`src/rtl/a51_pkg.sv`:
```
// Shared constants, state encoding and key/frame bit ordering for the A5/1 keystream controller.
package a51_pkg;

  localparam int KEY_BITS   = 64;
  localparam int FRAME_BITS = 22;
  localparam int MIX_CYCLES = 100;
  localparam int KS_BITS    = 228;
  localparam int LOAD_BITS  = KEY_BITS + FRAME_BITS;
  localparam int CNT_W      = $clog2(KS_BITS);

  typedef enum logic [2:0] {
    IDLE,
    CLEAR,
    LOAD_KEY,
    LOAD_FRAME,
    MIX,
    RUN
  } a51_state_t;

  // The key word carries key byte 0 in its top byte [63:56]; bytes are fed in
  // order 0..7 and each byte LSB first, so load bit i is byte i/8, bit i%8.
  function automatic logic [KEY_BITS-1:0] keyLoadOrder(input logic [KEY_BITS-1:0] key);
    logic [KEY_BITS-1:0] ordered;
    ordered = '0;
    for (int i = 0; i < KEY_BITS; i++) begin
      ordered[i] = key[8*(KEY_BITS/8 - 1 - i/8) + (i % 8)];
    end
    return ordered;
  endfunction

  // Frame number is fed plainly LSB first, after all key bits.
  function automatic logic [LOAD_BITS-1:0] loadWord(input logic [KEY_BITS-1:0] key,
                                                     input logic [FRAME_BITS-1:0] frame);
    return {frame, keyLoadOrder(key)};
  endfunction

endpackage

```
`src/rtl/a51_if.sv`:
```
// Session, keystream and cipher-core signals of the A5/1 keystream controller.
// The master side is the environment (front end, consumer, core); the slave side is the controller.
interface a51_if;
  import a51_pkg::*;

  logic                  start;
  logic [KEY_BITS-1:0]   key;
  logic [FRAME_BITS-1:0] frame;
  logic                  abort;
  logic                  ready;
  logic                  busy;
  logic                  ks_valid;
  logic                  ks_ready;
  logic                  ks_bit;
  logic                  ks_dir;
  logic                  ks_last;
  logic                  done;
  logic                  core_clr;
  logic                  core_step;
  logic                  core_force;
  logic                  core_din;
  logic                  core_ks_bit;

  modport master (
    output start, key, frame, abort, ks_ready, core_ks_bit,
    input  ready, busy, ks_valid, ks_bit, ks_dir, ks_last, done,
           core_clr, core_step, core_force, core_din
  );

  modport slave (
    input  start, key, frame, abort, ks_ready, core_ks_bit,
    output ready, busy, ks_valid, ks_bit, ks_dir, ks_last, done,
           core_clr, core_step, core_force, core_din
  );

endinterface

```
`src/rtl/a51_load_shifter.sv`:
```
// Holds the latched key and frame bits and presents them one per load step, LSB first.
module a51_load_shifter
  import a51_pkg::*;
(
  input  logic                 clock,
  input  logic                 reset,
  input  logic                 load_i,
  input  logic                 shift_i,
  input  logic [LOAD_BITS-1:0] data_i,
  output logic                 bit_o
);

  logic [LOAD_BITS-1:0] shift_q;
  logic [LOAD_BITS-1:0] shift_d;

  // Parallel load on session accept takes priority; otherwise shift down once per load step.
  always_comb begin
    shift_d = shift_q;
    if (load_i) begin
      shift_d = data_i;
    end else if (shift_i) begin
      shift_d = {1'b0, shift_q[LOAD_BITS-1:1]};
    end
  end

  // Shadow register, cleared by reset.
  always_ff @(posedge clock) begin
    if (reset) begin
      shift_q <= '0;
    end else begin
      shift_q <= shift_d;
    end
  end

  assign bit_o = shift_q[0];

endmodule

```
`src/rtl/a51_keystream_ctrl.sv`:
```
// Session sequencer for one bit-serial A5/1 core: clear, key load, frame load,
// discarded mixing, then the downlink/uplink keystream on a valid/ready stream.
module a51_keystream_ctrl
  import a51_pkg::*;
(
  input logic clock,
  input logic reset,
  a51_if.slave bus
);

  a51_state_t       state_q, state_d;
  logic [CNT_W-1:0] count_q, count_d;
  logic             done_q, done_d;

  logic                 accept;
  logic                 inRun;
  logic                 loadStep;
  logic                 xfer;
  logic                 shiftBit;
  logic [LOAD_BITS-1:0] sessionWord;

  assign accept      = (state_q == IDLE) && bus.start && !bus.abort;
  assign inRun       = (state_q == RUN);
  assign loadStep    = (state_q == LOAD_KEY) || (state_q == LOAD_FRAME);
  assign xfer        = inRun && bus.ks_ready && !bus.abort;
  assign sessionWord = loadWord(bus.key, bus.frame);

  a51_load_shifter u_shifter (
    .clock   (clock),
    .reset   (reset),
    .load_i  (accept),
    .shift_i (loadStep),
    .data_i  (sessionWord),
    .bit_o   (shiftBit)
  );

  // Phase sequencing with a single shared counter: load/mix phases count down to 0,
  // RUN counts transferred bits up to KS_BITS-1; every state entry reloads it.
  always_comb begin
    state_d = state_q;
    count_d = count_q;
    done_d  = 1'b0;
    if (bus.abort && (state_q != IDLE)) begin
      state_d = IDLE;
      count_d = '0;
    end else begin
      case (state_q)
        IDLE: begin
          if (accept) begin
            state_d = CLEAR;
            count_d = '0;
          end
        end
        CLEAR: begin
          state_d = LOAD_KEY;
          count_d = CNT_W'(KEY_BITS - 1);
        end
        LOAD_KEY: begin
          if (count_q == '0) begin
            state_d = LOAD_FRAME;
            count_d = CNT_W'(FRAME_BITS - 1);
          end else begin
            count_d = count_q - CNT_W'(1);
          end
        end
        LOAD_FRAME: begin
          if (count_q == '0) begin
            state_d = MIX;
            count_d = CNT_W'(MIX_CYCLES - 1);
          end else begin
            count_d = count_q - CNT_W'(1);
          end
        end
        MIX: begin
          if (count_q == '0) begin
            state_d = RUN;
            count_d = '0;
          end else begin
            count_d = count_q - CNT_W'(1);
          end
        end
        RUN: begin
          if (xfer) begin
            if (count_q == CNT_W'(KS_BITS - 1)) begin
              state_d = IDLE;
              count_d = '0;
              done_d  = 1'b1;
            end else begin
              count_d = count_q + CNT_W'(1);
            end
          end
        end
        default: begin
          state_d = IDLE;
          count_d = '0;
        end
      endcase
    end
  end

  // Stream and core-control outputs; the keystream fields are held at 0 outside RUN.
  always_comb begin
    bus.ready      = (state_q == IDLE);
    bus.busy       = (state_q != IDLE);
    bus.ks_valid   = inRun && !bus.abort;
    bus.ks_bit     = inRun && bus.core_ks_bit;
    bus.ks_dir     = inRun && (count_q >= CNT_W'(KS_BITS / 2));
    bus.ks_last    = inRun && (count_q == CNT_W'(KS_BITS - 1));
    bus.done       = done_q;
    bus.core_clr   = (state_q == CLEAR);
    bus.core_step  = loadStep || (state_q == MIX) || (inRun && bus.ks_ready);
    bus.core_force = loadStep;
    bus.core_din   = loadStep && shiftBit;
  end

  // State, counter and done pulse registers with synchronous reset.
  always_ff @(posedge clock) begin
    if (reset) begin
      state_q <= IDLE;
      count_q <= '0;
      done_q  <= 1'b0;
    end else begin
      state_q <= state_d;
      count_q <= count_d;
      done_q  <= done_d;
    end
  end

endmodule
```
`src/flat_wrapper.sv`:
```
// flat-port wrapper written by rule: the top's interface ports become plain ports
module a51_keystream_ctrl_flat import a51_pkg::*;
  (clock, reset, bus_start, bus_key, bus_frame, bus_abort, bus_ks_ready, bus_core_ks_bit, bus_ready, bus_busy, bus_ks_valid, bus_ks_bit, bus_ks_dir, bus_ks_last, bus_done, bus_core_clr, bus_core_step, bus_core_force, bus_core_din);
  a51_if bus_i ();
  input logic clock;
  input logic reset;
  input wire logic [$bits(bus_i.start)-1:0] bus_start;
  input wire logic [$bits(bus_i.key)-1:0] bus_key;
  input wire logic [$bits(bus_i.frame)-1:0] bus_frame;
  input wire logic [$bits(bus_i.abort)-1:0] bus_abort;
  input wire logic [$bits(bus_i.ks_ready)-1:0] bus_ks_ready;
  input wire logic [$bits(bus_i.core_ks_bit)-1:0] bus_core_ks_bit;
  output wire logic [$bits(bus_i.ready)-1:0] bus_ready;
  output wire logic [$bits(bus_i.busy)-1:0] bus_busy;
  output wire logic [$bits(bus_i.ks_valid)-1:0] bus_ks_valid;
  output wire logic [$bits(bus_i.ks_bit)-1:0] bus_ks_bit;
  output wire logic [$bits(bus_i.ks_dir)-1:0] bus_ks_dir;
  output wire logic [$bits(bus_i.ks_last)-1:0] bus_ks_last;
  output wire logic [$bits(bus_i.done)-1:0] bus_done;
  output wire logic [$bits(bus_i.core_clr)-1:0] bus_core_clr;
  output wire logic [$bits(bus_i.core_step)-1:0] bus_core_step;
  output wire logic [$bits(bus_i.core_force)-1:0] bus_core_force;
  output wire logic [$bits(bus_i.core_din)-1:0] bus_core_din;
  assign bus_i.start = bus_start;
  assign bus_i.key = bus_key;
  assign bus_i.frame = bus_frame;
  assign bus_i.abort = bus_abort;
  assign bus_i.ks_ready = bus_ks_ready;
  assign bus_i.core_ks_bit = bus_core_ks_bit;
  assign bus_ready = bus_i.ready;
  assign bus_busy = bus_i.busy;
  assign bus_ks_valid = bus_i.ks_valid;
  assign bus_ks_bit = bus_i.ks_bit;
  assign bus_ks_dir = bus_i.ks_dir;
  assign bus_ks_last = bus_i.ks_last;
  assign bus_done = bus_i.done;
  assign bus_core_clr = bus_i.core_clr;
  assign bus_core_step = bus_i.core_step;
  assign bus_core_force = bus_i.core_force;
  assign bus_core_din = bus_i.core_din;
  a51_keystream_ctrl u_core (.clock(clock), .reset(reset), .bus(bus_i));
endmodule
```
`config.mk`:
```
export PLATFORM = asap7
export DESIGN_NAME = a51_keystream_ctrl_flat
export DESIGN_NICKNAME = d
export VERILOG_FILES = /design/src/rtl/a51_pkg.sv /design/src/rtl/a51_if.sv /design/src/rtl/a51_load_shifter.sv /design/src/rtl/a51_keystream_ctrl.sv /design/src/flat_wrapper.sv
export SDC_FILE = /design/constraint.sdc
export NUM_CORES = 1
export LEC_CHECK = 0
export BUFFER_PORTS_ARGS = -buffer_cell BUFx3_ASAP7_75t_R
export CORE_MARGIN = 2
export CORE_UTILIZATION = 52
export CORNER = BC
export CTS_CLUSTER_DIAMETER = 20
export DETAILED_ROUTE_END_ITERATION = 8
export PLACE_DENSITY = 0.88
export SETUP_SLACK_MARGIN = 15.0
export SKIP_CTS_REPAIR_TIMING = 1
export SYNTH_ARGS = -nofsm -noshare
export SYNTH_HDL_FRONTEND = slang
export SYNTH_SLANG_ARGS = --single-unit
export TNS_END_PERCENT = 50
```
`constraint.sdc`:
```
# times in ps, capacitances in fF
create_clock -name clock -period 193 [get_ports clock]
set_input_delay 38.6 -clock clock [delete_from_list [all_inputs] [get_ports clock]]
set_output_delay 38.6 -clock clock [all_outputs]
set_load 2 [all_outputs]
```
# Word level (Yosys, flattened, before mapping)
# Index checks and enable logic that the tools add are counted.
# word_totals
ff_bits	98
input_bits	92
output_inout_bits	11
word_cells	60
# classes
addsub	2
order_cmp	1
n_eq_ne	12
muxes	17
bitwise	2
reduce_logical	22
# op_table
operator	count
2-to-1 mux 86 bit	2
2-to-1 mux 8 bit	6
case mux 8 bit (6 select lines)	1
2-to-1 mux 3 bit	6
case mux 3 bit (6 select lines)	1
logical AND 1 bit	10
adder 8 x 1 -> 8 bit (second input constant)	1
equality test 8 bit (second input constant)	1
>= comparator 8 x 7 -> 1 bit (second input constant)	1
zero test 8 bit	1
inequality test 2 bit (second input constant)	4
subtractor 8 x 1 -> 8 bit (second input constant)	1
equality test 3 x 2 -> 1 bit (second input constant)	2
equality test 3 bit (second input constant)	2
AND reduction 6 bit	1
inequality test 2 x 1 -> 1 bit (second input constant)	2
OR reduction 4 bit	1
equality test 3 x 1 -> 1 bit (second input constant)	1
zero test 3 bit	1
logical OR 1 bit	3
nonzero test 3 bit	1
NOT 1 bit	2
AND reduction 2 bit	1
nonzero test 2 bit	1
3 further kinds	3

# Longest topological paths before layout
# Gate-level depths: netlist (run 1).
# depth
word_depth	5
depth_mapped	10
ltp_nobuf	7

# Cells and area by module
# Synthesis (run 1) repeated with hierarchy kept, for this count alone.
# hier_totals
hier_cells	676
hier_area_um2	80.030
# modules_own_cells
mod	instances	cells_each	area_each_um2	seq_area_each_um2
a51_load_shifter	1	522	62.607	25.078
a51_keystream_ctrl	1	154	17.423	3.499

# Worst setup path before layout (run 1)
# No wires, ideal clock.
# synth_timing
path_kind	register to register
startpoint	reg u_core.state_q[0]
endpoint	reg u_core.u_shifter.shift_q[33]
setup_time_ps	15.1
arrival_time_ps	204.5
t_required_ps	177.9
path_slack_ps	-26.5
path_stages_with_launch	11
n_path_buf	3
synth_period_minus_slack_ps	219.5
path_cell_list	DFFHQNx1 > AND2x4 > NAND2x2 > INVx3 > AND3x4 > OR2x2 > BUFx3 > BUFx12f > BUFx12f > NOR2x1 > OA21x2
# synth_between
elab_chain_len	4
elab_cells_between_ends	8
cone_classes	eq/ne (2); mux (1); reduce/logical (5)
# synth_rtl
item	line_no	source
start, declared	a51_keystream_ctrl.sv:11	a51_state_t state_q, state_d;
start signal, assigned	a51_keystream_ctrl.sv:123	state_q <= state_d;
zero test 3 bit (*)	--	
net bus_ready	flat_wrapper.sv:13	output wire logic [$bits(bus_i.ready)-1:0] bus_ready;
logical AND 1 bit (*) (2 in series)	a51_keystream_ctrl.sv:22	assign accept = (state_q == IDLE) && bus.start && !bus.abort;
2-to-1 mux 86 bit / nonzero test 2 bit (equally long branches)	--	
end signal, assigned	a51_load_shifter.sv:31	shift_q <= shift_d;
end, declared	a51_load_shifter.sv:13	logic [LOAD_BITS-1:0] shift_q;
# Mark *: on every way through the listed nets, which the timed path passes. The rest lies on a longest branch.
# A chain may end at the register's enable or synchronous reset.

# Worst setup path after layout (run 1)
# layout_timing
startpoint	reg u_core.count_q[1]
endpoint	out bus_ks_last
# layout_between
elab_chain_len	2
# layout_rtl
item	line_no	source
start, declared	a51_keystream_ctrl.sv:12	logic [CNT_W-1:0] count_q, count_d;
start signal, assigned	a51_keystream_ctrl.sv:124	count_q <= count_d;
equality test 8 bit	a51_keystream_ctrl.sv:108	bus.ks_last = inRun && (count_q == CNT_W'(KS_BITS - 1));
logical AND 1 bit	a51_keystream_ctrl.sv:108	
end, declared	flat_wrapper.sv:18	output wire logic [$bits(bus_i.ks_last)-1:0] bus_ks_last;
# No other way between the ends.

==> results of run 1 <==
[layout make-up]
| cell class | count | area share |
|---|---|---|
| clock inverters | 1 | 0.00119 |
| repair buffers | 183 | 0.207 |
| well taps | 88 | 0.0261 |
| flip-flops and latches | 98 | 0.291 |
| multi-input cells | 365 | 0.409 |
| inverters | 97 | 0.0445 |
| clock buffers | 15 | 0.0205 |
[worst paths after layout]
| kind | from | to |
|---|---|---|
| worst min-delay path | reset | u_core.u_shifter.shift_q[85]$_SDFFE_PP0P_ |
| worst min register to register | u_core.u_shifter.shift_q[85]$_SDFFE_PP0P_ | u_core.u_shifter.shift_q[85]$_SDFFE_PP0P_ |
| worst max-delay path | u_core.count_q[1]$_SDFFE_PP0P_ | bus_ks_last |
| worst max register to register | u_core.state_q[1]$_SDFFE_PP0P_ | u_core.u_shifter.shift_q[83]$_SDFFE_PP0P_ |
[metrics by stage]
| step | setup WS (ps) | instances | area (um^2) |
|---|---|---|---|
| 4_1_cts | -46.5 | 817 | 89.7 |
| 2_1_floorplan | -21.5 | 617 | 76.2 |
| 3_3_place_gp | -0.868 | 801 | 87.6 |
| 5_1_grt | -47.1 | 847 | 98.2 |
| 6_report | -40.1 | 847 | 98.2 |
| 3_5_place_dp | -4.54 | 801 | 87.6 |
[layer usage]
layer / GRT usage / vias to the layer above
M1: - / 2430
M2: 0.172 / 3214
M3: 0.147 / 494
M4: 0.0275 / 94
M5: 0.0357 / 0
M6: 0 / 0
M7: 0 / -
[state kept, by name (all words and copies together), names as in the netlist]
register,flops
u_core.state_q,3
u_core.bus.done,1
u_core.count_q,8
u_core.u_shifter.shift_q,86
[Yosys cell counts, drive strengths merged, types with 3 or more instances]
cell type | count | area (um^2)
AOI21 | 7 | 0.816
AOI22 | 4 | 0.583
AND2 | 6 | 0.583
OR3 | 6 | 0.525
NOR2 | 90 | 7.87
OA211 | 7 | 0.816
NAND2 | 15 | 1.37
DFFHQN | 98 | 28.6
XNOR2 | 4 | 0.642
INV | 97 | 4.29
AO21 | 10 | 0.875
AND4 | 4 | 0.408
AND3 | 11 | 1.08
OAI21 | 3 | 0.350
AO32 | 88 | 10.3
BUF | 58 | 5.38
OR4 | 5 | 0.510
OR2 | 3 | 0.262
OA21 | 90 | 9.19
[kinds of logic after synthesis]
family                    Yosys count
and+or+nand+nor                   142
xor gates and xnor gates            5
buffers and inverters             155
DFF                                98
AOI/OAI and AO/OA                 217
[critical path, delay by kind of cell (launching register included)]
family,cells,cell delay [ps]
simple gates,3,71
buf+inv,2,32
flops,1,40
[power groups by stage]
| stage | Sequential (mW) | Clock [mW] | Combinational (mW) |
|---|---|---|---|
| 2_1_floorplan | 1.12 | 0 | 1.27 |
| 3_3_place_gp | 1.14 | 0 | 1.48 |
| 3_5_place_dp | 1.14 | 0 | 1.50 |
| 4_1_cts | 1.11 | 0.533 | 1.51 |
| 5_1_grt | 1.13 | 0.555 | 2.10 |
| 6_report | 1.12 | 0.530 | 2.04 |
==> summary.txt, run 1 <==
Floorplan
  • Core area: 143 um^2
  • Die Ht: 16.1 um
  • Io pins: 103
  • Initial Util: 0.532
  • DIE AREA: 259 um^2
  • Die W: 16.1 um
  • Row Count: 44

Pwr
  • Final Power: 3.69 mW
  • PwrDens: 37600 nW/um^2
  • Flop pwr share: 0.305
  • P_int: 2.36 mW
  • Sw Pwr: 1.33 mW
  • Peak supply drop: 0.00867 V
  • LEAKAGE: 66.3 nW
  • Sw Ratio: 0.360
  • Logic pwr share: 0.552
  • Clock power share: 0.144

Synth
  • Mapped Nets: 709
  • Combinational family with the most area after synthesis: compound AO/OA/AOI/OAI gates
  • Post-synthesis compound-gate area fraction: 0.318
  • Mapped Area: 76.1 um^2
  • Primary FF master, synth: DFFHQNx1
  • Cell count after synthesis: 617
  • Yosys reg bits: 98
  • Asr flop ratio synth: 0
  • Syn_area_per_cell: 0.123 um^2
  • Simple-gate area share of the yosys netlist: 0.169
  • Adder-cell share of the synthesized area: 0
  • Post-synthesis xor/xnor area fraction: 0.0105
  • Synth warn: 1
  • Seq/Total Area, Yosys: 0.375
  • Yosys cell types: 35

Timing
  • Maximum clock frequency: 4290 MHz
  • Setup Skew: 3.29 ps
  • Final Hold Fails: 0
  • Fin. max-slew vios: 0
  • Setup Total Neg Slack: -1263 ps
  • Final number of setup-violating endpoints: 78
  • Setup ws final: -40.1 ps
  • RSZ-0062 raised after global routing: yes
  • Hold WS: 7.19 ps
  • Worst Tran Pin Value: 169 ps
  • Relative slew slack: 0.472
  • Final min period: 233 ps
  • Tcrit/Tclk final: 1.21

GRT
  • GRT Overall Usage: 0.0779
  • First-pass GRT wire length: 2710 um
  • Pin count of the biggest net entering global routing: 75
  • Grt total ovfl: 0
  • Vias in the first global route: 5667

Drt
  • M3 wire length: 860 um
  • Routed vias: 6232
  • DR vias/cell: 7.36
  • DRT antenna net count: 0
  • Routed len/inst: 2.17 um
  • Drt pass-1 iters: 4
  • Uppermost routed layer: M5
  • M4 WL post-DR: 233 um
  • Drc violations: 0
  • Initial DRC Count: 248
  • Wl on M2: 630 um
  • Total Routed Length: 1840 um

Critical path
  • Setup Crit Path Kind: flop to output port
  • Worst setup SP type: flop
  • FF-to-FF path depth: 5
  • WP data arrival: 195 ps
  • CP max-delay cell: DFFHQNx1
  • Critical Path End Type: output port
  • Worst path required time: 154 ps
  • Critical Path Fanout Max: 7
  • Crit path cell chain: BUFx6f, OR2x2, OR5x1, NOR2x1, BUFx3
  • Max incr delay on CP: 40 ps
  • R2r setup slk: -22 ps

Final layout
  • Area of the multi-input gates: 40.2 um^2
  • Most common cell after layout, fill and taps aside: BUFx3
  • Final net count: 846
  • Antenna cells: 0
  • Most frequent cells in the layout: 136 x BUFx3, 96 x DFFHQNx1, 92 x INVx1, 90 x OA21x2, 88 x AO32x1
  • Share of cells above drive strength 1: 0.472
  • Seq. cell area: 28.6 um^2
  • Util after Layout: 0.687
  • Layout area overhead: 29.0%
  • Fill cell count: 649

Clock tree
  • Clock-pin slew on the worst setup and hold paths: 21 ps
  • Root buffer cell: BUFx4
  • Clock latency at the later pin of the worst-skew pair: 50 ps
  • # H-tree levels: 3
  • TritonCTS Sinks: 98
  • Clock Tree Buf Depth: 2
  • CTS buffer count: 9
  • CTS tree: done

Outcome
  • Violated checks: setup timing
  • Status: complete, but fails checks

Placed design
  • Final HPWL DP: 1220 um
  • Routability cong.: 0.573
  • PortBufs: 102

Hold path
  • Hold depth: 3
  • Min-Delay Path Class: input port to flop

Job
  • Number of max-cap violations: 0
(Power assumes the default switching activity.)
==> run 2: changes to the inputs <==
- PLACE_DENSITY: 0.88 -> 0.89
==> run 2 against run 1 <==
The run still ends with setup timing unresolved. Register-to-register slack better by 7 ps. Critical path depth rose by 1. Clock skew is essentially flat. Cell count fell by 0.35%. Design area down 3.0%. Wire length is 2.4% lower. Via count fell by 0.32%. Maximum frequency is 1.4% higher. Setup slack gained 3.3 ps. Count of clock-buffer cells in the layout down 1. Critical path type unchanged. Highest routed layer unchanged.
==> summary.txt, run 2 (same netlist as run 1, synthesis figures left out) <==
Critical path
  • Setup Crit Path Kind: flop to output port
  • Crit path top cell by count: BUFx3
  • Crit path cell chain: BUFx3, BUFx6f, AND3x1, OR4x1, AOI21x1, BUFx3
  • Worst r2r src: u_core.state_q[1]$_SDFFE_PP0P_
  • R2r setup slk: -16 ps (+7 ps)
  • FF-to-FF path depth: 10 (+5)
  • Critical Path End Type: output port
  • FF-to-FF End: u_core.u_shifter.shift_q[17]$_SDFFE_PP0P_
  • Max incr delay on CP: 49 ps (+8 ps)
  • WP data arrival: 191 ps (-3 ps)
  • Critical Path Fanout Max: 4 (-3)
  • Worst path required time: 154 ps (about the same)
  • Worst setup SP type: flop
  • CP max-delay cell: DFFHQNx1

Clock tree
  • TritonCTS Sinks: 98 (unchanged)
  • CTS buffer count: 9 (unchanged)
  • Clock latency at the later pin of the worst-skew pair: 50 ps (about the same)
  • CTS tree: done
  • Clock-pin slew on the worst setup and hold paths: 21 ps (about the same)
  • Root buffer cell: BUFx4
  • Clock Tree Buf Depth: 2 (unchanged)
  • # H-tree levels: 3 (unchanged)

Placed design
  • Final HPWL DP: 1210 um (-0.57%)
  • Routability cong.: 0.553 (-3.6%)
  • Area post-placement: 87.3 um^2 (-0.27%)
  • Dpl ws: -2.13 ps (+2.42 ps)
  • Cells after DPL: 799 (-0.25%)
  • PortBufs: 102 (unchanged)

Timing
  • Final number of setup-violating endpoints: 90 (+15%)
  • Setup ws final: -36.8 ps (+3.31 ps)
  • Fin. max-slew vios: 0 (unchanged)
  • Worst Tran Pin Value: 135 ps (-33.9 ps)
  • Relative slew slack: 0.578 (+0.106)
  • RSZ-0062 raised after global routing: yes
  • Hold WS: 2.33 ps (-4.87 ps)
  • Tcrit/Tclk final: 1.19 (-0.0171)
  • Maximum clock frequency: 4350 MHz (+1.4%)
  • Final Hold Fails: 0 (unchanged)
  • Final min period: 230 ps (-3.31 ps)
  • Setup Total Neg Slack: -1124 ps (+139 ps)
  • Setup Skew: 3.32 ps (+0.0353 ps)

Floorplan
  • Row Count: 44 (unchanged)
  • Die Ht: 16.1 um (unchanged)
  • Die W: 16.1 um (unchanged)
  • Io pins: 103 (unchanged)
  • DIE AREA: 259 um^2 (unchanged)
  • Core area: 143 um^2 (unchanged)
  • Initial Util: 0.532 (unchanged)

Final layout
  • Top Registers: u_core.u_shifter.shift_q (86), u_core.count_q (8), u_core.state_q (3)
  • Share of cells above drive strength 1: 0.433 (-0.0391)
  • Final net count: 843 (-0.35%)
  • Antenna cells: 0 (unchanged)
  • Layout area overhead: 25.2%
  • Most frequent cells in the layout: 137 x BUFx3, 96 x DFFHQNx1, 91 x INVx1, 90 x OA21x2
  • Max reg flops: 86 (unchanged)
  • Largest register by flop count: u_core.u_shifter.shift_q
  • Most common cell after layout, fill and taps aside: BUFx3
  • Non-filler cells, final: 844 (-0.35%)
  • Fin area: 95.3 um^2 (-3.0%)
  • Fill cell count: 708 (+9.1%)

Drt
  • M3 wire length: 865 um (+0.58%)
  • DR vias/cell: 7.36 (about the same)
  • Routed len/inst: 2.12 um (-2.1%)
  • Drc violations: 0 (unchanged)
  • Drt pass-1 iters: 4 (unchanged)
  • M4 WL post-DR: 235 um (+0.86%)
  • Routed vias: 6212 (-0.32%)
  • Wl on M2: 625 um (-0.79%)
  • DRT antenna net count: 0 (unchanged)
  • Initial DRC Count: 234 (-5.6%)
  • Total Routed Length: 1790 um (-2.4%)

GRT
  • Grt total ovfl: 0 (unchanged)
  • Vias in the first global route: 5556 (-2.0%)
  • First-pass GRT wire length: 2660 um (-1.7%)
  • Pin count of the biggest net entering global routing: 73 (-2.7%)
  • GRT Overall Usage: 0.0762 (-0.00175)

Hold path
  • Worst Hold End: u_core.bus.done$_SDFF_PP0_
  • Hold Path Origin: bus_ks_ready
  • Hold depth: 2 (-1)
  • Min-Delay Path Class: input port to flop

Job
  • Number of max-cap violations: 0 (unchanged)

Pwr
  • LEAKAGE: 64.4 nW (-2.7%)
  • PwrDens: 36300 nW/um^2 (-3.3%)
  • Peak supply drop: 0.00891 V (+2.8%)

Outcome
  • Violated checks: setup timing
  • Status: complete, but fails checks
-- run 2: cell count changes in the layout (fill, tap and decap cells not counted), moves of 2 or more --
| cell | change |
|---|---|
| AND2x2 | -2 |
| AND2x4 | +2 |
| BUFx12f | -9 |
| BUFx6f | +3 |
| INVx5 | +2 |
| NAND2x1 | -2 |
| NAND2x2 | +2 |
| NOR2x1 | +29 |
| NOR2x2 | -29 |
-- run 2: area by class of cell --
class	count	area (um^2)	share of cell area
clock buffers	14	1.81	0.0190
clock inverters	2	0.204	0.00214
inverters	97	4.42	0.0464
multi-input cells	364	38.4	0.403
flip-flops and latches	98	28.6	0.300
well taps	88	2.57	0.0269
repair buffers	181	19.2	0.202
-- run 2: power by group --
part	internal [mW]	switching, mW	leakage [nW]
registers	1.00	0.111	16.1
logic	0.979	0.859	46.6
clock network	0.244	0.265	1.66
total	2.23	1.23	64.4
-- run 2: metrics by stage --
step | total power, mW | util
6_report | 3.46 | 0.666
3_5_place_dp | 2.62 | 0.610
2_1_floorplan | 2.39 | -
4_1_cts | 3.10 | 0.625
3_3_place_gp | 2.59 | 0.610
5_1_grt | 3.55 | 0.666
-- run 2: metal layers --
layer	vias up	GRT usage	share of wire
M4	64	0.0341	0.13
M3	503	0.145	0.48
M5	0	0.0231	0.037
M6	0	0	0
M7	-	0	0
M1	2423	-	-
M2	3222	0.169	0.35
-- run 2: worst max-delay path, delay by kind of cell, from the launching register on --
kind / cells / cell delay (ps)
AO/OA/AOI/OAI: 1 / 9
buffers and inverters: 3 / 48
flip-flops: 1 / 49
AND/OR/NAND/NOR: 2 / 36
-- run 2: worst max path at each step --
| stage | start | endpoint | cells after the start |
|---|---|---|---|
| after floorplan | u_core.state_q[1]$_SDFFE_PP0P_ | u_core.u_shifter.shift_q[33]$_SDFFE_PP0P_ | 10 |
| after global placement | u_core.state_q[1]$_SDFFE_PP0P_ | u_core.u_shifter.shift_q[48]$_SDFFE_PP0P_ | 8 |
| after detailed placement | u_core.state_q[1]$_SDFFE_PP0P_ | u_core.u_shifter.shift_q[51]$_SDFFE_PP0P_ | 8 |
| after CTS | u_core.count_q[2]$_SDFFE_PP0P_ | bus_ks_dir | 6 |
| after global routing | u_core.count_q[2]$_SDFFE_PP0P_ | bus_ks_dir | 6 |
| final | u_core.count_q[2]$_SDFFE_PP0P_ | bus_ks_dir | 6 |
==> run 3: changes to the inputs <==
- ABC_AREA: default -> 1
==> run 3 against run 2 <==
The flow still finishes with violations (setup timing). Core utilization increased by 9.7 points. Synthesized area increased by 3.7%. Hold slack improved by 1.3 ps. Global-route usage decreased by 0.26 points. Synthesized cell count increased by 1.3%. Clock skew increased by 0.67 ps. Register-to-register slack improved by 16 ps. Wire length increased by 15%. Largest cell class unchanged.
==> summary.txt, run 3 <==
Pwr
  • Logic pwr share: 0.590 (+0.059)
  • P_int: 2.30 mW (+3.4%)
  • PwrDens: 33900 nW/um^2 (-6.6%)
  • Flop pwr share: 0.276 (-0.046)
  • Clock power share: 0.133 (-0.014)
  • Sw Ratio: 0.403 (+0.0466)
  • Final Power: 3.86 mW (+11%)
  • Sw Pwr: 1.56 mW (+26%)
  • Peak supply drop: 0.0104 V (+17%)
  • LEAKAGE: 82.6 nW (+28%)

Timing
  • Final min period: 217 ps (-12.7 ps)
  • Setup ws final: -24.1 ps (+12.7 ps)
  • Maximum clock frequency: 4610 MHz (+5.9%)
  • Worst Tran Pin Value: 95.6 ps (-39.5 ps)
  • Fin. max-slew vios: 0 (unchanged)
  • Final Hold Fails: 0 (unchanged)
  • Tcrit/Tclk final: 1.12 (-0.0659)
  • Relative slew slack: 0.701 (+0.123)
  • Setup Skew: 3.99 ps (+0.666 ps)
  • RSZ-0062 raised after global routing: yes
  • Final number of setup-violating endpoints: 11 (-88%)

Synth
  • Primary FF master, synth: DFFHQNx1
  • Synth area leader: DFFHQNx1
  • Synth warn: 1 (unchanged)
  • Syn_area_per_cell: 0.126 um^2 (+2.3%)
  • Dominant cells by area after synthesis: DFFHQNx1 36%, AOI22x1 16%, AOI21x1 15%
  • Mapped Nets: 717 (+1.1%)
  • Yosys cell types: 26 (-26%)
  • Post-synth top area share: 0.362 (-0.0133)
  • Asr flop ratio synth: 0 (unchanged)
  • Seq/Total Area, Yosys: 0.362 (-0.0133)
  • Synth cell count leaders: 117 x NAND2x1, 105 x INVx1, 104 x AOI21x1, 98 x DFFHQNx1, 85 x AOI22x1
  • Yosys reg bits: 98 (unchanged)
  • Mapped Area: 78.9 um^2 (+3.7%)
  • Cell count after synthesis: 625 (+1.3%)
  • Most numerous cell in the Yosys netlist: NAND2x1

Final layout
  • Most common cell after layout, fill and taps aside: BUFx3
  • Largest register by flop count: u_core.u_shifter.shift_q
  • Most frequent cells in the layout: 166 x BUFx3, 104 x AOI21x1, 97 x INVx1, 90 x DFFHQNx1, 86 x BUFx2
  • Antenna cells: 0 (unchanged)
  • Top Registers: u_core.u_shifter.shift_q (86), u_core.count_q (8), u_core.state_q (3)
  • Layout area overhead: 44.2%
  • Fill cell count: 557 (-21%)
  • Max reg flops: 86 (unchanged)
  • Share of cells above drive strength 1: 0.446 (+0.0131)
  • Final net count: 981 (+16%)

Critical path
  • Worst path top cell family by delay: flip-flops
  • Crit path buf inv count: 2 (-1)
  • WP data arrival: 178 ps (-13 ps)
  • Setup Crit Path Kind: flop to output port
  • Crit path cell chain: BUFx6f, NAND2x2, OAI21x1, AO21x1, BUFx3
  • CP max-delay cell: DFFHQNx1
  • Worst setup SP type: flop
  • Worst path required time: 154 ps (about the same)
  • Max incr delay on CP: 44 ps (-5 ps)
  • Critical Path Fanout Max: 5 (+1)
  • Critical Path End Type: output port

Drt
  • Initial DRC Count: 121 (-48%)
  • Routed len/inst: 2.10 um (-1.4%)
  • DRT antenna net count: 0 (unchanged)
  • Total Routed Length: 2060 um (+15%)
  • Drc violations: 0 (unchanged)
  • Routed vias: 6560 (+5.6%)
  • Drt pass-1 iters: 2 (-2)
  • DR vias/cell: 6.67 (-9.3%)

GRT
  • GRT Overall Usage: 0.0736 (-0.00260)
  • Grt total ovfl: 0 (unchanged)
  • Pin count of the biggest net entering global routing: 49 (-33%)
  • First-pass GRT wire length: 2570 um (-3.3%)
  • Vias in the first global route: 5460 (-1.7%)

Placed design
  • PortBufs: 102 (unchanged)
  • Final HPWL DP: 1240 um (+1.8%)
  • Routability cong.: 0.546 (-1.2%)
  • Dpl ws: 8.83 ps (+11.0 ps)

Floorplan
  • DIE AREA: 266 um^2 (+2.8%)
  • Io pins: 103 (unchanged)
  • Die Ht: 16.3 um (+1.4%)
  • Core area: 149 um^2 (+4.1%)
  • Row Count: 45 (+2.3%)
  • Initial Util: 0.530 (-0.00230)
  • Die W: 16.3 um (+1.4%)

Outcome
  • Violated checks: setup timing
  • Status: complete, but fails checks

Hold path
  • Min-Delay Path Class: input port to flop

Clock tree
  • CTS buffer count: 9 (unchanged)
  • Clock-pin slew on the worst setup and hold paths: 23 ps (+2 ps)
  • Root buffer cell: BUFx4
  • TritonCTS Sinks: 98 (unchanged)
  • Clock Tree Buf Depth: 2 (unchanged)
  • # H-tree levels: 3 (unchanged)
  • CTS tree: done
  • Clock latency at the later pin of the worst-skew pair: 50 ps (about the same)

Job
  • Number of max-cap violations: 0 (unchanged)
run 3: changes by cell type after synthesis, sizes merged, moves of 7 or more:
cell / before / now
NOR2: 90 / 22
OA21: 90 / 2
INV: 97 / 108
OAI21: 3 / 11
AO32: 88 / 0
NAND2: 15 / 118
AOI21: 7 / 104
OA211: 7 / 0
AO21: 10 / 17
BUF: 58 / 44
AND3: 11 / 3
AOI22: 4 / 85
run 3: logic make-up (layout without fill, tap and decap cells):
| group | count (synthesis) | after routing | share of synthesized area |
|---|---|---|---|
| buffers and inverters | 152 | 420 | 0.105 |
| DFF | 98 | 98 | 0.362 |
| xor gates and xnor gates | 5 | 5 | 0.0102 |
| and+or+nand+nor | 151 | 151 | 0.174 |
| AOI/OAI and AO/OA | 219 | 219 | 0.349 |
run 3: worst paths after layout:
path | cells past startpoint | slack, ps | startpoint | endpoint
worst max-delay path | 5 | -24 | u_core.state_q[2]$_SDFFE_PP0P_ | bus_core_step
worst min register to register | 3 | 47 | u_core.u_shifter.shift_q[29]$_SDFFE_PP0P_ | u_core.u_shifter.shift_q[28]$_SDFFE_PP0P_
worst max register to register | 10 | -0.2 | u_core.state_q[0]$_SDFFE_PP0P_ | u_core.u_shifter.shift_q[44]$_SDFFE_PP0P_
worst min-delay path | 2 | 4 | bus_ks_ready | u_core.bus.done$_SDFF_PP0_
run 3: worst register-to-register path, stage delays in order, from the launching register on:
cell and delay (ps):
DFFHQNx1 45, BUFx3 16, AND3x4 23, INVx4 9
NOR2x2 12, BUFx6f 17, BUFx12f 16, BUFx6f 16
BUFx3 12, AOI22x1 8, AOI21x1 9
run 3: area by class of cell:
cell class              instances  area (um^2)  area share
repair buffers                297         30.3       0.267
inverters                     108         5.02      0.0441
flip-flops and latches         98         28.7       0.252
multi-input cells             375         45.1       0.396
clock inverters                 2        0.190     0.00167
well taps                      90         2.62      0.0231
clock buffers                  13         1.78      0.0156
run 3: routing by layer:
metal,track usage,vias up,wire length (um)
M7,0,-,0
M6,0,0,0
M5,0.0286,0,97
M4,0.0324,69,192
M3,0.141,350,1070
M2,0.158,3574,700
M1,-,2567,-
run 3: metrics by stage:
step	area [um^2]	utilization	TNS, ps	hold slack (ps)	cells
finish	114	0.764	-145	3.60	983
global placement	92.2	0.619	0	46.2	810
CTS	94.1	0.632	-240	-2.18	825
global route	114	0.764	-362	0.782	983
detailed placement	92.2	0.619	0	48.0	810
floorplan	80.3	-	0	40.9	625
run 3: power by group through the flow:
stage                     combinational [mW]  sequential [mW]  clock, mW
after floorplan                         1.32             1.09          0
after global placement                  1.55             1.10          0
after detailed placement                1.57             1.10          0
after CTS                               1.58             1.07      0.513
after global routing                    2.35             1.07      0.539
final                                   2.28             1.07      0.515
